## src/rtl/mem_arbiter_if.sv

```systemverilog
// Bus bundle for mem_arbiter: two client request/read-return channels plus
// the single-port memory side. The arbiter uses the slave modport; the
// environment (clients + memory) uses the master modport.
//
// Handshake: a client presents cN_rts together with its request fields; the
// request transfers on a rising edge where cN_rts and cN_rtr are both 1, and
// the fields are sampled only on that edge. cN_rtr is combinational from the
// arbiter state and both rts inputs, so a client may raise or drop rts freely
// while it has not been granted.
interface mem_arbiter_if #(
  parameter int DATA_WIDTH = 32,
  parameter int ADDR_WIDTH = 16
);
  localparam int BW = DATA_WIDTH / 8;

  logic [DATA_WIDTH-1:0] c0_data,    c1_data;
  logic [ADDR_WIDTH-1:0] c0_addr,    c1_addr;
  logic [BW-1:0]         c0_wben,    c1_wben;
  logic                  c0_op,      c1_op;
  logic                  c0_rts,     c1_rts;
  logic                  c0_rtr,     c1_rtr;
  logic [DATA_WIDTH-1:0] c0_rd_data, c1_rd_data;
  logic                  c0_rd_valid, c1_rd_valid;

  logic                  mem_en;
  logic                  mem_we;
  logic [ADDR_WIDTH-1:0] mem_addr;
  logic [DATA_WIDTH-1:0] mem_wdata;
  logic [BW-1:0]         mem_wben;
  logic [DATA_WIDTH-1:0] mem_rdata;

  modport slave (
    input  c0_data, c0_addr, c0_wben, c0_op, c0_rts,
    input  c1_data, c1_addr, c1_wben, c1_op, c1_rts,
    output c0_rtr, c0_rd_data, c0_rd_valid,
    output c1_rtr, c1_rd_data, c1_rd_valid,
    output mem_en, mem_we, mem_addr, mem_wdata, mem_wben,
    input  mem_rdata
  );

  modport master (
    output c0_data, c0_addr, c0_wben, c0_op, c0_rts,
    output c1_data, c1_addr, c1_wben, c1_op, c1_rts,
    input  c0_rtr, c0_rd_data, c0_rd_valid,
    input  c1_rtr, c1_rd_data, c1_rd_valid,
    input  mem_en, mem_we, mem_addr, mem_wdata, mem_wben,
    output mem_rdata
  );
endinterface

```

## src/rtl/mem_arbiter.sv

```systemverilog
// Two-client round-robin arbiter in front of a single-port memory with a
// one-cycle read latency. One request is in flight at a time:
//   IDLE -> ISSUE (memory strobe) -> IDLE            for writes
//   IDLE -> ISSUE -> RD_WAIT -> IDLE                 for reads
// Configuration macro MEM_ARBITER_READ_EN: when defined, reads access memory
// and return data to the requesting client; when undefined, reads are
// accepted and dropped without touching memory, and read-return outputs are 0.
module mem_arbiter #(
  parameter int DATA_WIDTH = 32,
  parameter int ADDR_WIDTH = 16
) (
  input  logic       clk,
  input  logic       rst_,
  mem_arbiter_if.slave bus,
  output logic [1:0] dbg_state
);
  localparam int BW = DATA_WIDTH / 8;

`ifdef MEM_ARBITER_READ_EN
  localparam bit READ_PATH = 1'b1;
`else
  localparam bit READ_PATH = 1'b0;
`endif

  typedef enum logic [1:0] {
    IDLE    = 2'd0,
    ISSUE   = 2'd1,
    RD_WAIT = 2'd2
  } state_t;

  state_t                state_q, state_d;
  logic [ADDR_WIDTH-1:0] addr_q;
  logic [DATA_WIDTH-1:0] data_q;
  logic [BW-1:0]         wben_q;
  logic                  op_q;
  logic                  id_q;
  logic                  last_grant_q;  // client granted most recently
  logic                  grant0, grant1, xfer;

  // Round-robin grant: only in IDLE and out of reset; on a tie the client
  // that was not granted last wins.
  always_comb begin
    grant0 = 1'b0;
    grant1 = 1'b0;
    if (state_q == IDLE && rst_) begin
      if (bus.c0_rts && bus.c1_rts) begin
        grant0 = last_grant_q;
        grant1 = ~last_grant_q;
      end else begin
        grant0 = bus.c0_rts;
        grant1 = bus.c1_rts;
      end
    end
  end

  assign xfer = grant0 | grant1;

  // Next-state logic.
  always_comb begin
    state_d = state_q;
    unique case (state_q)
      IDLE:    if (xfer) state_d = ISSUE;
      ISSUE:   state_d = (op_q || !READ_PATH) ? IDLE : RD_WAIT;
      RD_WAIT: state_d = IDLE;
      default: state_d = IDLE;
    endcase
  end

  // State register and request capture on a transfer edge.
  always_ff @(posedge clk or negedge rst_) begin
    if (!rst_) begin
      state_q      <= IDLE;
      addr_q       <= '0;
      data_q       <= '0;
      wben_q       <= '0;
      op_q         <= 1'b0;
      id_q         <= 1'b0;
      last_grant_q <= 1'b1;
    end else begin
      state_q <= state_d;
      if (xfer) begin
        addr_q       <= grant1 ? bus.c1_addr : bus.c0_addr;
        data_q       <= grant1 ? bus.c1_data : bus.c0_data;
        wben_q       <= grant1 ? bus.c1_wben : bus.c0_wben;
        op_q         <= grant1 ? bus.c1_op   : bus.c0_op;
        id_q         <= grant1;
        last_grant_q <= grant1;
      end
    end
  end

  assign bus.c0_rtr    = grant0;
  assign bus.c1_rtr    = grant1;
  assign bus.mem_en    = (state_q == ISSUE) && (op_q || READ_PATH);
  assign bus.mem_we    = (state_q == ISSUE) && op_q;
  assign bus.mem_addr  = addr_q;
  assign bus.mem_wdata = data_q;
  assign bus.mem_wben  = op_q ? wben_q : '0;
  assign dbg_state     = state_q;

`ifdef MEM_ARBITER_READ_EN
  logic [DATA_WIDTH-1:0] rd_data0_q, rd_data1_q;
  logic                  rd_valid0_q, rd_valid1_q;

  // Capture memory read data during RD_WAIT and strobe the owning client.
  always_ff @(posedge clk or negedge rst_) begin
    if (!rst_) begin
      rd_data0_q  <= '0;
      rd_data1_q  <= '0;
      rd_valid0_q <= 1'b0;
      rd_valid1_q <= 1'b0;
    end else begin
      rd_valid0_q <= (state_q == RD_WAIT) && !id_q;
      rd_valid1_q <= (state_q == RD_WAIT) &&  id_q;
      if (state_q == RD_WAIT) begin
        if (id_q) rd_data1_q <= bus.mem_rdata;
        else      rd_data0_q <= bus.mem_rdata;
      end
    end
  end

  assign bus.c0_rd_data  = rd_data0_q;
  assign bus.c1_rd_data  = rd_data1_q;
  assign bus.c0_rd_valid = rd_valid0_q;
  assign bus.c1_rd_valid = rd_valid1_q;
`else
  logic unused_rdata;
  assign unused_rdata    = ^bus.mem_rdata;
  assign bus.c0_rd_data  = '0;
  assign bus.c1_rd_data  = '0;
  assign bus.c0_rd_valid = 1'b0;
  assign bus.c1_rd_valid = 1'b0;
`endif

endmodule
```

## src/flat_wrapper.sv

```systemverilog
// flat-port wrapper written by rule: the top's interface ports become plain ports
module mem_arbiter_flat 
#(
  parameter int DATA_WIDTH = 32,
  parameter int ADDR_WIDTH = 16
)
  (clk, rst_, dbg_state, bus_c0_data, bus_c0_addr, bus_c0_wben, bus_c0_op, bus_c0_rts, bus_c1_data, bus_c1_addr, bus_c1_wben, bus_c1_op, bus_c1_rts, bus_c0_rtr, bus_c0_rd_data, bus_c0_rd_valid, bus_c1_rtr, bus_c1_rd_data, bus_c1_rd_valid, bus_mem_en, bus_mem_we, bus_mem_addr, bus_mem_wdata, bus_mem_wben, bus_mem_rdata);
  mem_arbiter_if #(.DATA_WIDTH(DATA_WIDTH), .ADDR_WIDTH(ADDR_WIDTH)) bus_i ();
  input  logic clk;
  input  logic rst_;
  output logic [1:0] dbg_state;
  input wire logic [$bits(bus_i.c0_data)-1:0] bus_c0_data;
  input wire logic [$bits(bus_i.c0_addr)-1:0] bus_c0_addr;
  input wire logic [$bits(bus_i.c0_wben)-1:0] bus_c0_wben;
  input wire logic [$bits(bus_i.c0_op)-1:0] bus_c0_op;
  input wire logic [$bits(bus_i.c0_rts)-1:0] bus_c0_rts;
  input wire logic [$bits(bus_i.c1_data)-1:0] bus_c1_data;
  input wire logic [$bits(bus_i.c1_addr)-1:0] bus_c1_addr;
  input wire logic [$bits(bus_i.c1_wben)-1:0] bus_c1_wben;
  input wire logic [$bits(bus_i.c1_op)-1:0] bus_c1_op;
  input wire logic [$bits(bus_i.c1_rts)-1:0] bus_c1_rts;
  output wire logic [$bits(bus_i.c0_rtr)-1:0] bus_c0_rtr;
  output wire logic [$bits(bus_i.c0_rd_data)-1:0] bus_c0_rd_data;
  output wire logic [$bits(bus_i.c0_rd_valid)-1:0] bus_c0_rd_valid;
  output wire logic [$bits(bus_i.c1_rtr)-1:0] bus_c1_rtr;
  output wire logic [$bits(bus_i.c1_rd_data)-1:0] bus_c1_rd_data;
  output wire logic [$bits(bus_i.c1_rd_valid)-1:0] bus_c1_rd_valid;
  output wire logic [$bits(bus_i.mem_en)-1:0] bus_mem_en;
  output wire logic [$bits(bus_i.mem_we)-1:0] bus_mem_we;
  output wire logic [$bits(bus_i.mem_addr)-1:0] bus_mem_addr;
  output wire logic [$bits(bus_i.mem_wdata)-1:0] bus_mem_wdata;
  output wire logic [$bits(bus_i.mem_wben)-1:0] bus_mem_wben;
  input wire logic [$bits(bus_i.mem_rdata)-1:0] bus_mem_rdata;
  assign bus_i.c0_data = bus_c0_data;
  assign bus_i.c0_addr = bus_c0_addr;
  assign bus_i.c0_wben = bus_c0_wben;
  assign bus_i.c0_op = bus_c0_op;
  assign bus_i.c0_rts = bus_c0_rts;
  assign bus_i.c1_data = bus_c1_data;
  assign bus_i.c1_addr = bus_c1_addr;
  assign bus_i.c1_wben = bus_c1_wben;
  assign bus_i.c1_op = bus_c1_op;
  assign bus_i.c1_rts = bus_c1_rts;
  assign bus_c0_rtr = bus_i.c0_rtr;
  assign bus_c0_rd_data = bus_i.c0_rd_data;
  assign bus_c0_rd_valid = bus_i.c0_rd_valid;
  assign bus_c1_rtr = bus_i.c1_rtr;
  assign bus_c1_rd_data = bus_i.c1_rd_data;
  assign bus_c1_rd_valid = bus_i.c1_rd_valid;
  assign bus_mem_en = bus_i.mem_en;
  assign bus_mem_we = bus_i.mem_we;
  assign bus_mem_addr = bus_i.mem_addr;
  assign bus_mem_wdata = bus_i.mem_wdata;
  assign bus_mem_wben = bus_i.mem_wben;
  assign bus_i.mem_rdata = bus_mem_rdata;
  mem_arbiter #(.DATA_WIDTH(DATA_WIDTH), .ADDR_WIDTH(ADDR_WIDTH)) u_core (.clk(clk), .rst_(rst_), .bus(bus_i), .dbg_state(dbg_state));
endmodule
```

## config.mk

```make
export PLATFORM = ihp-sg13g2
export DESIGN_NAME = mem_arbiter_flat
export DESIGN_NICKNAME = d
export VERILOG_FILES = /design/src/rtl/mem_arbiter_if.sv /design/src/rtl/mem_arbiter.sv /design/src/flat_wrapper.sv
export SDC_FILE = /design/constraint.sdc
export NUM_CORES = 1
export LEC_CHECK = 0
export CAP_MARGIN = 20
export CORE_ASPECT_RATIO = 0.8
export CORE_MARGIN = 24
export CORE_UTILIZATION = 50
export DETAILED_ROUTE_END_ITERATION = 8
export DONT_BUFFER_PORTS = 1
export HOLD_SLACK_MARGIN = 0.02
export PLACE_DENSITY = 0.64
export SLEW_MARGIN = 10
export SYNTH_ARGS = -nofsm -noshare
export SYNTH_HDL_FRONTEND = slang
export SYNTH_SLANG_ARGS = --single-unit
export TNS_END_PERCENT = 20
```

## constraint.sdc

```tcl
create_clock -name clk -period 1.38 [get_ports clk]
set_input_delay 0.138 -clock clk [delete_from_list [all_inputs] [get_ports clk]]
set_output_delay 0.138 -clock clk [all_outputs]
set_load 0.1 [all_outputs]
```

==> impl_summary.log, run 1 <==
[metrics] required time at the worst-slack endpoint: between 1 and 1.5 ns
[metrics] terminus of the critical flop-to-flop path: u_core.bus.mem_addr[3]
[metrics] core outline area: approximately 11000 um^2
[metrics] cell taking the most area after synthesis: dfrbpq_1
[metrics] maximum clock rate: 785.4 MHz
[metrics] final number of max-transition violations: 0
[metrics] Metal4 wire length: approximately 680 um
[metrics] main combinational cell family by area after synthesis: buffers and inverters
[metrics] cell with the biggest individual delay on the critical path: dfrbpq_1
[metrics] dominant synthesized flop cell: dfrbpq_1
[metrics] Avg Cell Area, Syn: around 15 um^2
[metrics] relative contribution of combinational cells to total power: about 40%
[metrics] final setup slack of the worst path: between 0.1 and 0.15 ns
[metrics] Max-Slew Margin vs Limit: 68.84%
[metrics] failing checks: fanout limit
[metrics] area fraction in compound gates after synthesis: ~20%
[metrics] global-route congestion overflow total: 0
[metrics] register clock-pin slew on the reported worst setup and hold paths: roughly 0.05 ns
[metrics] biggest fanout along the worst timing path: 8
[metrics] I/O pins: between 200 and 300
[metrics] average vias per placed instance: roughly 5.3
[metrics] RSZ-0062 raised after global routing: no
[metrics] number of buffers added by the clock tree synthesis step: 9
[metrics] critical path type: reg -> reg
[metrics] source of the critical timing path: u_core.dbg_state[0]
[metrics] I/O Buffers: 0
[metrics] x dimension of the die: between 150 and 200 um
[metrics] post-synthesis cell count: 376
[metrics] share of layout cells above drive strength 1: between 7 and 8%
[metrics] share of the cycle needed by the critical path after routing: 92.27%
[metrics] number of global-route vias before repair: approximately 2800
[metrics] die span in y: 142.3 um
[metrics] LEAKAGE: roughly 280 nW
[metrics] share of the yosys chip area belonging to registers: roughly half
[metrics] CTS Buffer Depth: 2
[metrics] logic depth of the worst setup path including buffers: 9
[metrics] max-fanout violation count: 2
[metrics] final critical-path required period: 1.273 ns
[metrics] top cells by area, synth: dfrbpq_1, a22oi_1, buf_1
[metrics] total Metal3 wirelength after detailed routing: about 7.1 mm
[metrics] area of the die: roughly 24000 um^2
[metrics] power share of the clock group: 11.0%
[metrics] crit start category: flip-flop
[metrics] Tapcell Cnt: 0
[metrics] worst-case vdd ir drop: 7.048 mV
[metrics] list of cells traversed by the critical path: nand3b_1 > nand2b_1 > buf_4 > buf_1 > buf_1 > buf_2 > buf_2 > nand2_1 > a22oi_1
[metrics] number of hold violations in the final report: 0
[metrics] count of vias placed by the detailed router: 2810
[metrics] outcome: finished with violations
[metrics] count of state elements after synthesis: 55
[metrics] area share of the leading cell type in the synthesized netlist: 48.53%
[metrics] non-filler cells in the finished layout: approximately 530
[metrics] category of the worst setup path capture point: flip-flop
[metrics] synthesized-area fraction occupied by and/or/nand/nor cells: roughly 8.9%
[metrics] actual slew at the worst max-slew pin: 0.7814 ns
[metrics] number of maximum-capacitance constraint violations: 0
[metrics] global-route wire length before repair: between 20 and 25 mm
[metrics] placed cell count: between 400 and 500
[metrics] data arrival at the endpoint of the critical path: 1.38 ns
[metrics] routed length on Metal2: between 8 and 9 mm
[metrics] worst setup slack for register-to-register paths: between 0.1 and 0.15 ns
[metrics] Power per Cell Area: a little over 700 nW/um^2
[metrics] post-DR wirelength/cell: 30.70 um
[metrics] synth unique cells: 19
[metrics] Starting DRT DRC Count: between 150 and 200
[metrics] YS warnings: 1
[metrics] number of design rule violations left after detail routing: 0
[metrics] number of fill cells: around 500
[metrics] switching power total: ~2.1 mW
[metrics] post-route standard cell area excluding fillers: between 7000 and 8000 um^2
[metrics] final routed wirelength across all metal layers: 16.24 mm
[metrics] total power of the final layout: 5.142 mW
[metrics] DP Worst Slack: 0.08082 ns
[metrics] Cell Area, Placed: 5910 um^2
[metrics] switching power share of the total: approximately two fifths
[metrics] maximum number of pins on one net before global-route repair: 58
[metrics] initial antenna violation count: 0
[metrics] Cell Int Power: just over 3 mW
[metrics] Sink Count: 55
[metrics] final setup violation count: 0
[metrics] worst skew pair latency: roughly 0.24 ns
[metrics] DR pass1 iterations: 4
[metrics] length in cells of the worst reg-to-reg path: 9
[metrics] root buffer selected by CTS: buf_4
[metrics] TritonCTS clock tree: done
[metrics] diode insertion count for antenna repair: 0
[metrics] number of cell rows: 24
[metrics] layout net count: between 600 and 700
[metrics] All-Layer GR Usage: under 10%
[metrics] worst clock skew: approximately 0.0038 ns
[metrics] beginning of the worst register-to-register path: u_core.dbg_state[0]
[metrics] mux cell area share after synthesis: 0%
[metrics] proportion of power drawn by flip-flops and latches: 49.0%
[metrics] initial core utilization: approximately 52%
[metrics] fraction of synthesized cell area in xor and xnor cells: 0%
[metrics] Slowest Stage Delay on Critical Path: 0.21 ns
[metrics] maximum level of the CTS H-tree: 3
[metrics] DPL Wire Length: ~12 mm
[metrics] residual antenna-violating net count after detailed routing: 0
[metrics] RePlAce Congestion: ~0.58
[metrics] synth-to-layout area growth: 29.76%
[metrics] CP Capture Point: u_core.bus.mem_addr[3]
[metrics] type of the most critical hold path: in -> reg
[metrics] cell area after technology mapping: between 5000 and 6000 um^2
[metrics] kind of cell adding the most delay to the critical path: buffers and inverters
[metrics] crit path buf inv count: 5
cell type report:
| class | count | area [um^2] | share of cell area, % |
|---|---|---|---|
| timing repair buffer | 168 | 1941 | 26.94 |
| clock buffer | 9 | 130.6 | 1.813 |
| sequential | 55 | 2694 | 37.39 |
| multi-input combinational | 174 | 1620 | 22.48 |
| tie | 67 | 486.3 | 6.747 |
| clock inverter | 1 | 5.443 | 0.07553 |
| inverter | 55 | 328.4 | 4.557 |
cells by family after synthesis:
kind of cell	count (synthesis)
AND/OR/NAND/NOR	66
flip-flops	55
AO/OA/AOI/OAI	108
buffers and inverters	146
other	1
state kept, by name (all words and copies together) (netlist names):
register,flops
u_core.wben_q,4
u_core.bus.mem_wdata,32
u_core.dbg_state,1
u_core.op_q,1
u_core.last_grant_q,1
u_core.bus.mem_addr,16
power groups by stage:
stage | combinational (mW) | sequential [mW] | clock (mW)
global route | 2.15 | 2.54 | 0.641
global placement | 1.88 | 2.54 | 0
floorplan | 0.844 | 3.39 | 0
CTS | 2.00 | 2.52 | 0.580
detailed placement | 1.90 | 2.54 | 0
finish | 2.06 | 2.52 | 0.564
metrics by stage:
step | setup TNS, ns | hold slack, ns | utilization [%]
2_1_floorplan | -0.007549 | 0.2350 | -
3_3_place_gp | 0 | 0.2443 | 55.39
3_5_place_dp | 0 | 0.2483 | 55.39
4_1_cts | 0 | 0.02128 | 65.29
5_1_grt | 0 | 0.02028 | 67.55
6_report | 0 | 0.03892 | 67.55
synthesized netlist by cell type (3+ instances only):
cell      instances
a21oi_2           9
buf_4             3
nor2_1            5
a21oi_1          45
nand2_1          55
nand2b_1          3
a22oi_1          53
buf_2             9
buf_16            5
inv_1            54
buf_1            73
dfrbpq_1         55
worst min-delay path by stage:
stage	startpoint	end	slack (ns)	cells past startpoint
after floorplan	rst_	u_core.bus.mem_addr[0]	0.24	0
after global placement	bus_c0_data[30]	u_core.bus.mem_wdata[30]	0.24	2
after detailed placement	bus_c0_data[31]	u_core.bus.mem_wdata[31]	0.25	2
after CTS	rst_	u_core.bus.mem_addr[15]	0.02	0
after global routing	bus_c1_data[29]	u_core.bus.mem_wdata[29]	0.02	2
final	bus_c1_wben[0]	u_core.wben_q[0]	0.04	2
placed cells by master, fill, tap and decap left out, types with 13 or more instances in the layout:
cell type,instances
tielo,67
a22oi_1,53
buf_2,14
inv_1,55
buf_1,78
a21oi_1,45
nand2_1,55
dfrbpq_1,55
buf_4,13
dlygate4sd3_1,70
layer usage:
| layer | vias up | part of all wire (%) | global-route usage (%) |
|---|---|---|---|
| Metal3 | 96 | 44 | 13.81 |
| Metal4 | 0 | 4.2 | 0.05832 |
| Metal5 | - | 0 | 0 |
| Metal2 | 1272 | 52 | 21.68 |
| Metal1 | 1442 | - | - |
timing repair:
item	4_1_cts	5_1_grt
resized for setup	0	2
setup endpoints to repair	1	14
endpoints found under the hold margin	51	39
setup buffers	2	0
hold buffers	55	15
Note: power is estimated with default switching activity, not from simulation.
==> run 2, diff against run 1 <==
==> constraint.sdc (replaced) <==
create_clock -name clk -period 1.38 [get_ports clk]
set_input_delay 0.138 -clock clk [delete_from_list [all_inputs] [get_ports clk]]
set_output_delay 0.138 -clock clk [all_outputs]
set_load 0.02 [all_outputs]
==> run 2 against run 1 <==
  * The run still ends with fanout limit unresolved
  * First-iteration DRC count rose by 6.1%
  * Clock skew barely moved
  * Wire length rose by 1.9%
  * Maximum frequency rose by 3.4%
==> impl_summary.log, run 2 (same netlist as run 1, synthesis figures left out) <==
[metrics] commonest cells after routing, fill and taps aside: dlygate4sd3_1, tielo, inv_1, nand2_1, dfrbpq_1
[metrics] diode insertion count for antenna repair: 0
[metrics] relative contribution of combinational cells to total power: between 10% and 20%
[metrics] max-fanout violation count: 4
[metrics] final critical-path required period: about 1.2 ns
[metrics] type of the most critical hold path: in -> reg
[metrics] global-route wire length before repair: around 22 mm
[metrics] register clock-pin slew on the reported worst setup and hold paths: approximately 0.05 ns
[metrics] Storage cell area: approximately 2700 um^2
[metrics] number of design rule violations left after detail routing: 0
[metrics] flip-flop count of the largest register after layout: 32
[metrics] layout net count: between 600 and 700
[metrics] outcome: finished with violations
[metrics] RSZ-0062 raised after global routing: no
[metrics] Max-Slew Margin vs Limit: about 85%
[metrics] Power per Cell Area: around 570 nW/um^2
[metrics] share of layout cells above drive strength 1: ~6.6%
[metrics] worst-case vdd ir drop: between 15 and 20 mV
[metrics] DPL Wire Length: about 12 mm
[metrics] Cell Area, Placed: roughly 5500 um^2
[metrics] final routed wirelength across all metal layers: 16.55 mm
[metrics] total Metal3 wirelength after detailed routing: around 7.1 mm
[metrics] area occupied by multi-input gates: approximately 1600 um^2
[metrics] failing checks: fanout limit
[metrics] number of cell rows: 24
[metrics] crit start category: flip-flop
[metrics] number of hold violations in the final report: 0
[metrics] actual slew at the worst max-slew pin: around 0.38 ns
[metrics] final setup slack of the worst path: approximately 0.15 ns
[metrics] initial core utilization: 52.06%
[metrics] post-DR wirelength/cell: 34.13 um
[metrics] biggest fanout along the worst timing path: 8
[metrics] number of global-route vias before repair: ~2600
[metrics] worst skew pair latency: roughly 0.24 ns
[metrics] residual antenna-violating net count after detailed routing: 0
[metrics] Sink Count: 55
[metrics] root buffer selected by CTS: buf_4
[metrics] total power of the final layout: between 3 and 4 mW
[metrics] worst clock skew: between 0.003 and 0.004 ns
[metrics] share of the cycle needed by the critical path after routing: 89.21%
[metrics] maximum number of pins on one net before global-route repair: 58
[metrics] required time at the worst-slack endpoint: 1.24 ns
[metrics] switching power total: between 0.9 and 1 mW
[metrics] maximum clock rate: between 800 and 900 MHz
[metrics] TritonCTS clock tree: done
[metrics] x dimension of the die: around 170 um
[metrics] area of the die: ~24000 um^2
[metrics] Starting DRT DRC Count: around 210
[metrics] I/O pins: 266
[metrics] number of maximum-capacitance constraint violations: 0
[metrics] category of the worst setup path capture point: output port
[metrics] global-route congestion overflow total: 0
[metrics] most common cell after layout, fill and taps aside: dlygate4sd3_1
[metrics] Tapcell Cnt: 0
[metrics] DR pass1 iterations: 4
[metrics] switching power share of the total: roughly a quarter
[metrics] number of buffers added by the clock tree synthesis step: 9
[metrics] CTS Buffer Depth: 2
[metrics] DP Worst Slack: about 0.22 ns
[metrics] die span in y: approximately 140 um
[metrics] final number of max-transition violations: 0
[metrics] power share of the clock group: ~15%
[metrics] core outline area: between 10000 and 15000 um^2
[metrics] count of vias placed by the detailed router: ~2700
[metrics] initial antenna violation count: 0
[metrics] post-route standard cell area excluding fillers: about 7000 um^2
[metrics] number of fill cells: around 500
[metrics] Layout Utilization: roughly 65%
[metrics] proportion of power drawn by flip-flops and latches: between 60% and 70%
[metrics] synth-to-layout area growth: 25.58%
[metrics] LEAKAGE: 290.8 nW
[metrics] Metal4 wire length: 430 um
[metrics] average vias per placed instance: between 5 and 6
[metrics] critical path type: reg -> out
[metrics] RePlAce Congestion: between 0.5 and 0.6
[metrics] number of cells upsized or downsized after cts: 0
[metrics] final setup violation count: 0
[metrics] All-Layer GR Usage: 8.737%
[metrics] Cell Int Power: roughly 3 mW
[metrics] routed length on Metal2: around 9.0 mm
[metrics] I/O Buffers: 0
[metrics] maximum level of the CTS H-tree: 3
[metrics] accumulated negative setup slack: 0 ns
[metrics] data arrival at the endpoint of the critical path: 1.09 ns
-- run 2: changes by cell type in the layout (fill, tap and decap cells not counted) --
cell	change
buf_4	+3
dlygate4sd3_1	+11
buf_2	-9
and2_1	+1
buf_1	-48
and2_2	-1
buf_8	-1
-- run 2: timing repair --
| item | CTS | global route |
|---|---|---|
| hold buffers | 63 | 18 |
| setup buffers | 0 | 0 |
| hold endpoints to repair | 54 | 23 |
-- run 2: worst paths after layout --
kind	to	depth (start not counted)	slack, ns	from
setup / recovery	bus_c1_rtr	5	0.15	u_core.dbg_state[0]
hold / removal	u_core.bus.mem_wdata[0]	2	0.03	bus_c1_data[0]
setup reg to reg	u_core.bus.mem_wdata[15]	7	0.18	u_core.dbg_state[0]
hold reg to reg	u_core.wben_q[0]	2	0.31	u_core.wben_q[0]
max in group asynchronous	u_core.bus.mem_wdata[20]	1	0.65	rst_
min in group asynchronous	u_core.bus.mem_addr[3]	1	0.36	rst_
-- run 2: layer usage --
| metal | vias up | part of all wire [%] | GRT usage (%) |
|---|---|---|---|
| Metal1 | 1361 | - | - |
| Metal2 | 1246 | 54 | 22.61 |
| Metal3 | 71 | 43 | 13.54 |
| Metal4 | 0 | 2.6 | 0 |
| Metal5 | - | 0 | 0 |
-- run 2: final cells by class --
cell class,instances,area share [%]
repair buffers,124,24.53
flip-flops and latches,55,38.63
tie cells,67,6.972
inverters,55,4.709
clock inverters,1,0.07804
clock buffers,9,1.873
multi-input cells,174,23.20
-- run 2: critical path, stage by stage (launching register included) --
cell and delay (ns):
dfrbpq_1 0.21, nand3b_1 0.14, nand2b_1 0.12, buf_4 0.13
inv_16 0.04, buf_1 0.21
-- run 2: power groups by stage --
stage / registers [mW] / clock network, mW / logic (mW)
after floorplan: 2.68 / 0 / 0.456
after global placement: 2.75 / 0 / 0.462
after detailed placement: 2.75 / 0 / 0.483
after CTS: 2.73 / 0.604 / 0.594
after global routing: 2.75 / 0.657 / 0.738
final: 2.72 / 0.583 / 0.669
-- run 2: stage by stage --
stage,instances,hold WS [ns]
final,485,0.03182
after global placement,394,0.2437
after detailed placement,394,0.2423
after floorplan,442,0.2350
after global routing,485,0.02003
after CTS,467,0.02059
==> run 3, diff against run 2 <==
--- a/config.mk
+++ b/config.mk
@@ -6,7 +6,7 @@
 export NUM_CORES = 1
 export LEC_CHECK = 0
 export CAP_MARGIN = 20
-export CORE_ASPECT_RATIO = 0.8
+export CORE_ASPECT_RATIO = 1.4
 export CORE_MARGIN = 24
 export CORE_UTILIZATION = 50
 export DETAILED_ROUTE_END_ITERATION = 8
==> constraint.sdc (replaced) <==
create_clock -name clk -period 1.38 [get_ports clk]
set_input_delay 0.138 -clock clk [delete_from_list [all_inputs] [get_ports clk]]
set_output_delay 0.138 -clock clk [all_outputs]
set_load 0.1 [all_outputs]
==> run 3 against run 2 <==
  * The run now ends clean
  * Largest cell class unchanged
  * Sequential power shrank 7.4%
  * Clock skew is 0.0010 ns higher
  * Clock-buffer cell count unchanged
  * Global-route usage increased by 0.35 points
  * Register-to-register slack got worse by 0.04 ns
  * Highest routed layer unchanged
==> impl_summary.log, run 3 (same netlist as run 1, synthesis figures left out) <==
[metrics] outcome: completed
[metrics] max-fanout violation count: 0
[metrics] worst-case vdd ir drop: approximately 5.3 mV
[metrics] LEAKAGE: roughly 270 nW
[metrics] commonest cells after routing, fill and taps aside: buf_1, dlygate4sd3_1, tielo
[metrics] number of buffers added by the clock tree synthesis step: 9
[metrics] total Metal3 wirelength after detailed routing: 7.333 mm
[metrics] Starting DRT DRC Count: roughly 260
[metrics] biggest fanout along the worst timing path: 3
[metrics] number of global-route vias before repair: between 2000 and 3000
[metrics] Power per Cell Area: 707.9 nW/um^2
[metrics] non-filler cells in the finished layout: approximately 540
[metrics] beginning of the worst register-to-register path: u_core.dbg_state[0]
[metrics] number of hold violations in the final report: 0
[metrics] layout net count: 678
[metrics] area of the die: 23670 um^2
[metrics] crit start category: flip-flop
[metrics] final setup slack of the worst path: 0.06827 ns
[metrics] type of the most critical hold path: in -> async
[metrics] root buffer selected by CTS: buf_4
[metrics] number of design rule violations left after detail routing: 0
[metrics] global-route congestion overflow total: 0
[metrics] synth-to-layout area growth: 31.23%
[metrics] average vias per placed instance: between 5 and 6
[metrics] final number of max-transition violations: 0
[metrics] flip-flop count of the largest register after layout: 32
[metrics] die span in y: roughly 170 um
[metrics] I/O pins: 266
[metrics] actual slew at the worst max-slew pin: 0.4554 ns
[metrics] Metal4 wire length: between 600 and 700 um
[metrics] placed cell count: 450
[metrics] data arrival at the endpoint of the critical path: approximately 1.2 ns
[metrics] terminus of the critical flop-to-flop path: u_core.bus.mem_wdata[13]
[metrics] register clock-pin slew on the reported worst setup and hold paths: roughly 0.05 ns
[metrics] DP Worst Slack: 0.1768 ns
[metrics] worst skew pair latency: ~0.23 ns
[metrics] critical path type: reg -> out
[metrics] DR pass1 iterations: 4
[metrics] RSZ-0062 raised after global routing: no
[metrics] number of fill cells: about 500
[metrics] final routed wirelength across all metal layers: 16.91 mm
[metrics] final critical-path required period: between 1 and 1.5 ns
[metrics] Sink Count: 55
[metrics] maximum level of the CTS H-tree: 3
[metrics] post-DR wirelength/cell: between 30 and 40 um
[metrics] RePlAce Congestion: about 0.60
[metrics] routed length on Metal2: between 8 and 9 mm
[metrics] count of vias placed by the detailed router: approximately 2900
[metrics] worst clock skew: 0.004836 ns
[metrics] core outline area: about 11000 um^2
[metrics] I/O Buffers: 0
[metrics] TritonCTS clock tree: done
[metrics] category of the worst setup path capture point: output port
[metrics] maximum clock rate: ~760 MHz
[metrics] maximum number of pins on one net before global-route repair: 47
[metrics] worst setup slack for register-to-register paths: ~0.14 ns
[metrics] number of cells upsized or downsized after cts: 0
[metrics] initial core utilization: about half
[metrics] share of the cycle needed by the critical path after routing: a little over nine tenths
[metrics] required time at the worst-slack endpoint: around 1.2 ns
[metrics] share of layout cells above drive strength 1: under 10%
[metrics] Max-Slew Margin vs Limit: about 80%
[metrics] diode insertion count for antenna repair: 0
[metrics] length in cells of the worst reg-to-reg path: 6
[metrics] Layout Utilization: around two thirds
[metrics] number of maximum-capacitance constraint violations: 0
[metrics] final setup violation count: 0
[metrics] x dimension of the die: 137.1 um
[metrics] All-Layer GR Usage: ~9%
[metrics] DPL Wire Length: between 10 and 15 mm
[metrics] global-route wire length before repair: between 20 and 25 mm
[metrics] CTS Buffer Depth: 2
[metrics] residual antenna-violating net count after detailed routing: 0
[metrics] number of cell rows: 32
[metrics] most common cell after layout, fill and taps aside: buf_1
[metrics] Tapcell Cnt: 0
[metrics] total power of the final layout: between 5 and 6 mW
[metrics] postcts setup bufs: 0
[metrics] initial antenna violation count: 0
run 3: changes by cell type in the layout (fill, tap and decap cells not counted):
| cell | previous run | this run |
|---|---|---|
| and2_1 | 1 | 0 |
| and2_2 | 0 | 1 |
| buf_1 | 30 | 78 |
| buf_2 | 5 | 15 |
| buf_4 | 16 | 14 |
| dlygate4sd3_1 | 81 | 75 |
run 3: final cells by class:
type	instances	area [um^2]	area share, %
inverter	55	328.4	4.506
multi-input combinational	174	1620	22.23
sequential	55	2694	36.97
tie	67	486.3	6.672
clock inverter	1	5.443	0.07468
clock buffer	9	130.6	1.792
timing repair buffer	174	2023	27.76
run 3: how the worst max path moves through the flow:
| stage | start | to | cells after the start |
|---|---|---|---|
| after floorplan | u_core.dbg_state[0] | bus_c0_rtr | 3 |
| after global placement | u_core.dbg_state[0] | u_core.bus.mem_addr[11] | 7 |
| after detailed placement | u_core.dbg_state[0] | u_core.bus.mem_addr[1] | 7 |
| after CTS | u_core.dbg_state[0] | bus_mem_we | 3 |
| after global routing | u_core.dbg_state[0] | bus_mem_en | 3 |
| final | u_core.dbg_state[0] | bus_mem_we | 3 |
run 3: power by group:
part	internal, mW	switching (mW)
clock network	0.243	0.331
registers	2.44	0.0813
logic	0.369	1.70
total	3.05	2.11
run 3: worst max-delay path: stages (launching register included):
cell and delay [ns]:
dfrbpq_1 0.20, buf_1 0.37, and2_2 0.22, buf_8 0.15
run 3: layer usage:
metal   share of wire [%]  vias to the layer above  GRT usage, %
Metal1                  -                     1462             -
Metal2                 53                     1363         23.50
Metal3                 43                      116         13.97
Metal4                3.7                        0        0.1976
Metal5                  0                        -             0
run 3: timing repair:
| item | in CTS | in global routing |
|---|---|---|
| hold buffers | 61 | 14 |
| setup endpoints to repair | 0 | 0 |
| hold endpoints to repair | 52 | 14 |
run 3: per-stage QoR:
step / hold WS [ns] / TNS [ns] / instance area (um^2)
after floorplan: 0.2350 / -0.007549 / 6035
after global placement: 0.2451 / 0 / 5928
after detailed placement: 0.2478 / 0 / 5928
after CTS: 0.02259 / 0 / 7060
after global routing: 0.02116 / 0 / 7288
final: 0.01459 / 0 / 7288
